==> src/rtl/uart_pkg.sv <==
// Shared types and constants for the UART receive/transmit control blocks.
package uart_pkg;

  typedef enum logic [1:0] {
    IDLE    = 2'd0,
    READ    = 2'd1,
    CAPTURE = 2'd2,
    HOLD    = 2'd3
  } rx_ctrl_state_t;

  localparam logic PARITY_EVEN = 1'b0;
  localparam logic PARITY_ODD  = 1'b1;

  localparam int unsigned DEFAULT_DIV = 16;

endpackage

==> src/rtl/uart_baud_gen.sv <==
// Divisor counter producing a one-cycle tick every max(div,1) clocks while enabled.
module uart_baud_gen
  import uart_pkg::*;
#(
  parameter int DIV_W = 16
) (
  input  logic             clk,
  input  logic             reset,
  input  logic             en_i,
  input  logic [DIV_W-1:0] div_i,
  output logic             tick_o
);

  logic [DIV_W-1:0] cnt_q;
  logic [DIV_W-1:0] div_q;
  logic             tick_q;
  logic [DIV_W-1:0] lim;

  // div_q only reloads at a wrap (or while idle) so a new divisor never cuts a period short
  assign lim = (div_q == '0) ? DIV_W'(1) : div_q;

  always_ff @(posedge clk or posedge reset) begin
    if (reset) begin
      cnt_q  <= '0;
      div_q  <= DIV_W'(DEFAULT_DIV);
      tick_q <= 1'b0;
    end else if (!en_i) begin
      cnt_q  <= '0;
      div_q  <= div_i;
      tick_q <= 1'b0;
    end else if (cnt_q == lim - DIV_W'(1)) begin
      cnt_q  <= '0;
      div_q  <= div_i;
      tick_q <= 1'b1;
    end else begin
      cnt_q  <= cnt_q + DIV_W'(1);
      tick_q <= 1'b0;
    end
  end

  assign tick_o = tick_q;

endmodule

==> src/rtl/uart_rx_ctrl.sv <==
// Receive-side UART controller: baud tick, config forwarding, byte drain FSM,
// host valid/ready holding register, saturating error counters and interrupt.
module uart_rx_ctrl
  import uart_pkg::*;
#(
  parameter int DIV_W = 16,
  parameter int CNT_W = 8
) (
  input  logic             clk,
  input  logic             reset,
  input  logic             cfg_en,
  input  logic [DIV_W-1:0] cfg_div,
  input  logic             cfg_parity_en,
  input  logic             cfg_parity_type,
  input  logic [1:0]       cfg_thr_val,
  input  logic             irq_rx_en,
  input  logic             irq_err_en,
  input  logic             err_clr,
  output logic             rx_bclk,
  output logic             rx_en,
  output logic             read_en,
  output logic             parity_en,
  output logic             parity_type,
  output logic [1:0]       rx_thr_val,
  input  logic [7:0]       rx_data,
  input  logic             rx_fre,
  input  logic             rx_pe,
  input  logic             rx_ov,
  input  logic             rx_thr,
  output logic             out_valid,
  input  logic             out_ready,
  output logic [7:0]       out_data,
  output logic             out_fe,
  output logic             out_pe,
  output logic             out_ov,
  output logic [CNT_W-1:0] fe_count,
  output logic [CNT_W-1:0] pe_count,
  output logic             err_sticky,
  output logic             irq
);

  rx_ctrl_state_t   state_q;
  logic             read_en_q, out_valid_q;
  logic [7:0]       out_data_q;
  logic             out_fe_q, out_pe_q, out_ov_q;
  logic             rx_en_q, parity_en_q, parity_type_q;
  logic [1:0]       rx_thr_val_q;
  logic [CNT_W-1:0] fe_cnt_q, fe_cnt_d, pe_cnt_q, pe_cnt_d;
  logic             sticky_q, sticky_d;
  logic             irq_q, irq_d;
  logic             capture;

  uart_baud_gen #(.DIV_W(DIV_W)) u_baud (
    .clk    (clk),
    .reset  (reset),
    .en_i   (cfg_en),
    .div_i  (cfg_div),
    .tick_o (rx_bclk)
  );

  always_ff @(posedge clk or posedge reset) begin
    if (reset) begin
      rx_en_q       <= 1'b0;
      parity_en_q   <= 1'b0;
      parity_type_q <= PARITY_EVEN;
      rx_thr_val_q  <= 2'b00;
    end else begin
      rx_en_q       <= cfg_en;
      parity_en_q   <= cfg_parity_en;
      parity_type_q <= cfg_parity_type;
      rx_thr_val_q  <= cfg_thr_val;
    end
  end

  always_ff @(posedge clk or posedge reset) begin
    if (reset) begin
      state_q     <= IDLE;
      read_en_q   <= 1'b0;
      out_valid_q <= 1'b0;
      out_data_q  <= 8'h00;
      out_fe_q    <= 1'b0;
      out_pe_q    <= 1'b0;
      out_ov_q    <= 1'b0;
    end else if (!cfg_en) begin
      // disabling abandons any byte in flight; out_* keep stale data but are not valid
      state_q     <= IDLE;
      read_en_q   <= 1'b0;
      out_valid_q <= 1'b0;
    end else begin
      case (state_q)
        IDLE: begin
          if (rx_thr) begin
            state_q   <= READ;
            read_en_q <= 1'b1;
          end
        end
        READ: begin
          state_q   <= CAPTURE;
          read_en_q <= 1'b0;
        end
        CAPTURE: begin
          state_q     <= HOLD;
          out_valid_q <= 1'b1;
          out_data_q  <= rx_data;
          out_fe_q    <= rx_fre;
          out_pe_q    <= rx_pe;
          out_ov_q    <= rx_ov;
        end
        HOLD: begin
          if (out_ready) begin
            state_q     <= IDLE;
            out_valid_q <= 1'b0;
          end
        end
        default: state_q <= IDLE;
      endcase
    end
  end

  assign capture = cfg_en && (state_q == CAPTURE);

  // clear is applied first so an error captured in the same cycle still counts
  always_comb begin
    fe_cnt_d = err_clr ? '0 : fe_cnt_q;
    pe_cnt_d = err_clr ? '0 : pe_cnt_q;
    sticky_d = err_clr ? 1'b0 : sticky_q;
    if (capture) begin
      if (rx_fre && fe_cnt_d != {CNT_W{1'b1}}) fe_cnt_d = fe_cnt_d + CNT_W'(1);
      if (rx_pe  && pe_cnt_d != {CNT_W{1'b1}}) pe_cnt_d = pe_cnt_d + CNT_W'(1);
      sticky_d = sticky_d | rx_fre | rx_pe | rx_ov;
    end
  end

  assign irq_d = (out_valid_q & irq_rx_en) | (sticky_q & irq_err_en);

  always_ff @(posedge clk or posedge reset) begin
    if (reset) begin
      fe_cnt_q <= '0;
      pe_cnt_q <= '0;
      sticky_q <= 1'b0;
      irq_q    <= 1'b0;
    end else begin
      fe_cnt_q <= fe_cnt_d;
      pe_cnt_q <= pe_cnt_d;
      sticky_q <= sticky_d;
      irq_q    <= irq_d;
    end
  end

  assign rx_en       = rx_en_q;
  assign read_en     = read_en_q;
  assign parity_en   = parity_en_q;
  assign parity_type = parity_type_q;
  assign rx_thr_val  = rx_thr_val_q;
  assign out_valid   = out_valid_q;
  assign out_data    = out_data_q;
  assign out_fe      = out_fe_q;
  assign out_pe      = out_pe_q;
  assign out_ov      = out_ov_q;
  assign fe_count    = fe_cnt_q;
  assign pe_count    = pe_cnt_q;
  assign err_sticky  = sticky_q;
  assign irq         = irq_q;

endmodule

==> config.mk <==
export PLATFORM = ihp-sg13g2
export DESIGN_NAME = uart_rx_ctrl
export DESIGN_NICKNAME = d
export VERILOG_FILES = /design/src/rtl/uart_pkg.sv /design/src/rtl/uart_baud_gen.sv /design/src/rtl/uart_rx_ctrl.sv
export SDC_FILE = /design/constraint.sdc
export NUM_CORES = 1
export LEC_CHECK = 0
export ABC_AREA = 1
export BUFFER_PORTS_ARGS = -buffer_cell sg13g2_buf_2
export CAP_MARGIN = 20
export CORE_ASPECT_RATIO = 1.25
export CORE_MARGIN = 20
export CORE_UTILIZATION = 60
export CTS_CLUSTER_DIAMETER = 50
export DETAILED_ROUTE_END_ITERATION = 7
export GPL_TIMING_DRIVEN = 0
export PLACE_DENSITY = 0.88
export SLEW_MARGIN = 10
export SYNTH_ARGS = -nofsm -noshare
export SYNTH_HDL_FRONTEND = slang
export SYNTH_HIERARCHICAL = 1
export SYNTH_SLANG_ARGS = --single-unit
==> constraint.sdc <==
create_clock -name clk -period 3.3 [get_ports clk]
set_input_delay 0.33 -clock clk [delete_from_list [all_inputs] [get_ports clk]]
set_output_delay 0.33 -clock clk [all_outputs]
set_load 0.005 [all_outputs]
==> impl_metrics.toml, run 1 <==
[status]
status = "complete, but fails checks"
violations = "fanout limit"

[worst_setup_path]
worst-path-max-fanout = 8
path_delay_family = "simple AND/OR/NAND/NOR gates"
critPathMaxStageDelay_ps = 270
reg2reg_to = "u_baud/div_q[7]"
rrSetupSlack_ps = 610
r2r_cells = 19
path_cells = "nor2_1 > nand2_1 > nor2_1 > nand2_1 > nand4_1 > nor3_2 > nand3_1 > nor2b_2 > nand3_1 > nand3_1 > nand2_1 > nor3_2 > nand2_2 > buf_1 > nand2_2 > buf_8 > buf_1 > nand2_2 > nand2_1"
reg2reg_from = "u_baud/div_q[1]"
arrival_ps = 2900
cp-end-kind = "flip-flop"
start_kind = "flip-flop"
path_common_cell = "nand2_1"
slowest_stage = "dfrbpq_1"
path_buf_inv = 3
required_ps = 3520
crit_type = "flip-flop to flip-flop"

[synth]
synthCells = 422
synth_top_cell_by_area = "dfrbpq_1"
syn_area_per_cell_um2 = 15.46
yosysUniqueCellTypes = 28
yosys_warnings = 4
syn_nets = 461
synth_top_area_share_pct = 53.31
synth_area_leaders = "dfrbpq_1, nand2_1, nor2_1, nand3_1, inv_1"
seq_area_frac_synth_pct = 53.31
netlist_area_um2 = 6525
ys_seq_elements = 71

[timing]
rsz0062_at_grt = "false"
finalSetupViolations = 0
setup-tns-final_ps = 0
finalHoldViolCount = 0
maxSlewHeadroom_pct = 86.61
finClkSkew_ps = 4.626
tightest_slew_ps = 335.8
min_period_ps = 2685
drv_fanout = 1
min_period_over_period_pct = 81.37
fmax_mhz = 372.4
slew_viol_final = 0

[hold_path]
hp-class = "primary input to flip-flop"
min_to = "rx_thr_val[1]"
min_path_cells = 1
hp-start = "cfg_thr_val[1]"

[grt]
antenna_found_initial = 0
grt_start_max_net_pins = 17
grt_pass1_wl_um = 20330
grt_overflow = 0
grt_pass1_vias = 3108
grt_use_total_pct = 9.060

[route]
drt-initial-drc-count = 239
wl_metal4_um = 783
ant_nets = 0
wl_metal3_um = 4901
wire_per_inst_um = 23.96
drc_errors = 0
drt-total-wl_um = 13010
first_pass_iters = 5
vias = 3202
viasPerCell = 5.897
wl_metal2_um = 7323

[final_layout]
drive_gt1_share_pct = 22.47
diodes = 0
layout_common_cells = "nand2_1, buf_2, dfrbpq_1"
fin_nets = 575
utilization_pct = 74.16
syn2layout_area_growth_pct = 19.41
layout_commonest_cell = "nand2_1"

[die]
rows = 30
core_area_um2 = 10510
tap_cells = 0
initial_core_util_pct = 62.11
dieHeight_um = 156.6
die_x_um = 133.3
die_area_um2 = 20870
ioPinCount = 76

[placement]
port_buffers = 75
hpwl_um = 10240
gp_congestion = 0.5654

[clocking]
cts-root-buf = "buf_4"
clkSinkCount = 71
numCtsBuffers = 17
clkLatencyLatePin_ps = 340
hold_buffers = 0
cts_setup_buffers = 0
cts_tree = "done"
cts_max_level = 4
clk_path_buf_depth = 2
cts-resized-gates = 0
clk_pin_slew_ps = 30

[power]
powerDensity_nw_per_um2 = 284.1
leakagePower_uw = 0.2204
peakVddDrop_mv = 2.711

[run]
drv_cap = 0
logic make-up (layout without fill, tap and decap cells):
logic type | after synthesis | count (layout) | synth area share (%)
AO/OA/AOI/OAI | 22 | 22 | 3.308
buffers and inverters | 61 | 182 | 6.285
multiplexers | 8 | 8 | 2.225
AND/OR/NAND/NOR | 244 | 244 | 31.31
XOR/XNOR | 16 | 16 | 3.560
flip-flops | 71 | 71 | 53.31
worst max path at each step:
stage / startpoint / cells past startpoint / slack, ps / end
after floorplan: u_baud/div_q[5] / 17 / 1450 / u_baud/div_q[10]
after global placement: u_baud/div_q[1] / 17 / 1070 / u_baud/cnt_q[9]
after detailed placement: u_baud/div_q[1] / 19 / 660 / u_baud/div_q[5]
after CTS: u_baud/div_q[1] / 19 / 630 / u_baud/div_q[7]
after global routing: u_baud/div_q[1] / 20 / 360 / u_baud/div_q[7]
final: u_baud/div_q[1] / 19 / 610 / u_baud/div_q[7]
power breakdown:
| group | total, uW | switching (uW) | internal [uW] |
|---|---|---|---|
| Sequential | 1350 | 45.3 | 1300 |
| Clock | 610 | 236 | 373 |
| Combinational | 254 | 124 | 130 |
| Total | 2210 | 406 | 1810 |
metal layers:
layer   up-vias  global-route usage [%]  share of wire [%]
Metal5        -                       0                  0
Metal3      147                   12.06                 38
Metal2     1414                   25.81                 56
Metal4        0                  0.2998                6.0
Metal1     1641                       -                  -
area by class of cell:
type | count | area (um2)
clock buffer | 17 | 391.9
sequential | 71 | 3478
timing repair buffer | 95 | 825.6
fill | 460 | 2714
buffer | 8 | 116.1
inverter | 53 | 293.9
multi-input combinational | 290 | 2636
clock inverter | 9 | 48.99
flip-flops by register name, indices dropped and copies added, names as in the netlist, 2 cells and up:
name	count
rx_thr_val	2
state_q	2
u_baud/cnt_q	16
u_baud/div_q	16
fe_count	8
out_data	8
pe_count	8
metrics by stage:
step	power [uW]	std cells	hold slack [ps]	worst slack (ps)	cell area, um2
after CTS	2223	543	70.14	625.5	7791
final	2213	543	79.12	614.8	7791
after global routing	2290	543	48.11	363.9	7791
after global placement	1594	497	289.6	1065	7205
after detailed placement	1613	517	293.6	663.4	7350
after floorplan	1480	422	268.9	1455	6525
cell usage after synthesis:
master	instances
dfrbpq_1	71
nor2_1	48
inv_1	52
buf_2	1
nand3_1	34
buf_8	3
xor2_1	2
buf_1	3
nor3_1	17
nor2b_1	10
nor2b_2	2
a21oi_2	1
nor2_2	2
nand2b_1	6
nand4_1	9
nand2_1	96
inv_4	1
buf_4	1
xnor2_1	14
and3_1	1
mux2_1	8
o21ai_1	9
nand2_2	14
nor3_2	4
a21oi_1	8
a22oi_1	2
nand2b_2	1
a21o_1	2
Note: power is estimated with default switching activity, not from simulation.
==> inputs of run 2 (changes only) <==
--- a/config.mk
+++ b/config.mk
@@ -10,11 +10,11 @@
 export CAP_MARGIN = 20
 export CORE_ASPECT_RATIO = 1.25
 export CORE_MARGIN = 20
-export CORE_UTILIZATION = 60
+export CORE_UTILIZATION = 56
 export CTS_CLUSTER_DIAMETER = 50
 export DETAILED_ROUTE_END_ITERATION = 7
 export GPL_TIMING_DRIVEN = 0
-export PLACE_DENSITY = 0.88
+export PLACE_DENSITY = 0.82
 export SLEW_MARGIN = 10
 export SYNTH_ARGS = -nofsm -noshare
 export SYNTH_HDL_FRONTEND = slang
==> constraint.sdc (replaced) <==
create_clock -name clk -period 2.76 [get_ports clk]
set_input_delay 0.276 -clock clk [delete_from_list [all_inputs] [get_ports clk]]
set_output_delay 0.276 -clock clk [all_outputs]
set_load 0.005 [all_outputs]
==> impl_metrics.toml, run 2 (same netlist as run 1, synthesis figures left out) <==
[status]
status = "complete, but fails checks"
violations = "fanout limit"

[timing]
slew_viol_final = 0
maxSlewHeadroom_pct = 87.81
tightest_slew_ps = 305.6
fmax_mhz = 396.6
rsz0062_at_grt = "false"
setup-tns-final_ps = 0
min_period_ps = 2521
fin_ws_ps = 238.7
finClkSkew_ps = 5.589
drv_fanout = 1
finalHoldViolCount = 0
min_period_over_period_pct = 91.35
finalSetupViolations = 0

[route]
ant_nets = 0
viasPerCell = 5.723
drt-initial-drc-count = 187
wire_per_inst_um = 23.37
wl_metal2_um = 7498
wl_metal4_um = 426
drc_errors = 0
wl_metal3_um = 4904
first_pass_iters = 4
highest_layer = "Metal4"
vias = 3142
drt-total-wl_um = 12830

[power]
netSwitchingPower_uw = 490.2
leakagePower_uw = 0.2594
powerDensity_nw_per_um2 = 337.3
seq_power_share_pct = 60.9
internal_power_uw = 2164
peakVddDrop_mv = 5.173
swShare_pct = 18.47
clock_power_share_pct = 27.7
comb_power_share_pct = 11.5

[die]
tap_cells = 0
core_area_um2 = 11250
rows = 31
initial_core_util_pct = 58.00
dieHeight_um = 160.7
ioPinCount = 76
die_x_um = 136.5
die_area_um2 = 21940

[final_layout]
drive_gt1_share_pct = 22.22
fin_nets = 581
top_regs = "u_baud/cnt_q x16, u_baud/div_q x16"
layout_common_cells = "nand2_1, buf_2, dfrbpq_1"
layout_commonest_cell = "nand2_1"
diodes = 0
syn2layout_area_growth_pct = 20.63
utilization_pct = 69.97
fill_cells = 546

[clocking]
clk_pin_slew_ps = 30
cts-root-buf = "buf_4"
clk_path_buf_depth = 2
numCtsBuffers = 17
clkLatencyLatePin_ps = 330
clkSinkCount = 71
cts_max_level = 4
cts_tree = "done"
cts-resized-gates = 0

[placement]
place_ws_ps = 119.5
gp_congestion = 0.5436
hpwl_um = 9861
port_buffers = 75

[run]
drv_cap = 0

[worst_setup_path]
cp-end-kind = "flip-flop"
worst-path-max-fanout = 8
required_ps = 2970
start_kind = "flip-flop"
arrival_ps = 2740
crit_type = "flip-flop to flip-flop"

[hold_path]
hp-class = "primary input to flip-flop"

[grt]
grt_pass1_wl_um = 20060
antenna_found_initial = 0
grt_start_max_net_pins = 17
grt_use_total_pct = 8.309
grt_overflow = 0
grt_pass1_vias = 3097
[run 2: cell types whose count changed in the layout (fill, tap and decap cells not counted), sizes merged]
| cell | delta |
|---|---|
| dlygate4sd3 | +4 |
| buf | +2 |
[run 2: metal layers]
layer | up-vias | track usage, %
Metal2 | 1411 | 22.25
Metal5 | - | 0
Metal3 | 78 | 11.90
Metal4 | 0 | 0.1043
Metal1 | 1653 | -
[run 2: area by class of cell]
type,count,area [um2],area share (%)
Clock inverter,9,48.99,0.6224
Sequential cell,71,3478,44.19
Clock buffer,17,391.9,4.979
Inverter,53,293.9,3.734
Buffer,8,116.1,1.475
Multi-Input combinational cell,290,2636,33.49
Timing Repair Buffer,101,905.4,11.50
[run 2: final timing paths]
check,start,end,slack (ps),cells after the start
max,u_baud/div_q[1],u_baud/div_q[4],240,19
min,cfg_en,rx_en,70,1
max reg2reg,u_baud/div_q[1],u_baud/div_q[4],240,19
min reg2reg,read_en,read_en,290,2
max in group asynchronous,reset,u_baud/div_q[0],1840,5
min in group asynchronous,reset,u_baud/div_q[7],340,3
[run 2: power groups by stage]
stage,Combinational [uW],Clock [uW],Sequential [uW]
2_1_floorplan,153,0,1620
3_3_place_gp,283,0,1620
3_5_place_dp,301,0,1630
4_1_cts,304,739,1610
5_1_grt,336,791,1620
6_report,305,734,1620
[run 2: per-stage QoR]
stage | total power (uW) | instance area (um2) | cells | hold slack, ps
after floorplan | 1770 | 6525 | 422 | 268.9
after CTS | 2658 | 7791 | 543 | 14.44
after global routing | 2750 | 7871 | 549 | 48.71
final | 2654 | 7871 | 549 | 74.54
after detailed placement | 1926 | 7350 | 517 | 282.5
after global placement | 1906 | 7205 | 497 | 273.8
[run 2: worst max-delay path, stage by stage, from the launching register on]
cell      delay [ps]
dfrbpq_1         270
nor2_1            70
nand2_1           40
nor2_1            40
nand2_1           50
nand4_1          160
nor3_2           210
nand3_1          190
nor2b_2          100
nand3_1          170
nand3_1           70
nand2_1           80
nor3_2           110
nand2_2           60
buf_1            150
nand2_2          120
buf_8            100
buf_1            260
nand2_2           90
nand2_1           40
[run 2: timing repair]
item                       in CTS  in global routing
setup endpoints to repair       0                 24
hold endpoints to repair        0                  4
setup buffers                   0                  2
hold buffers                    0                  4
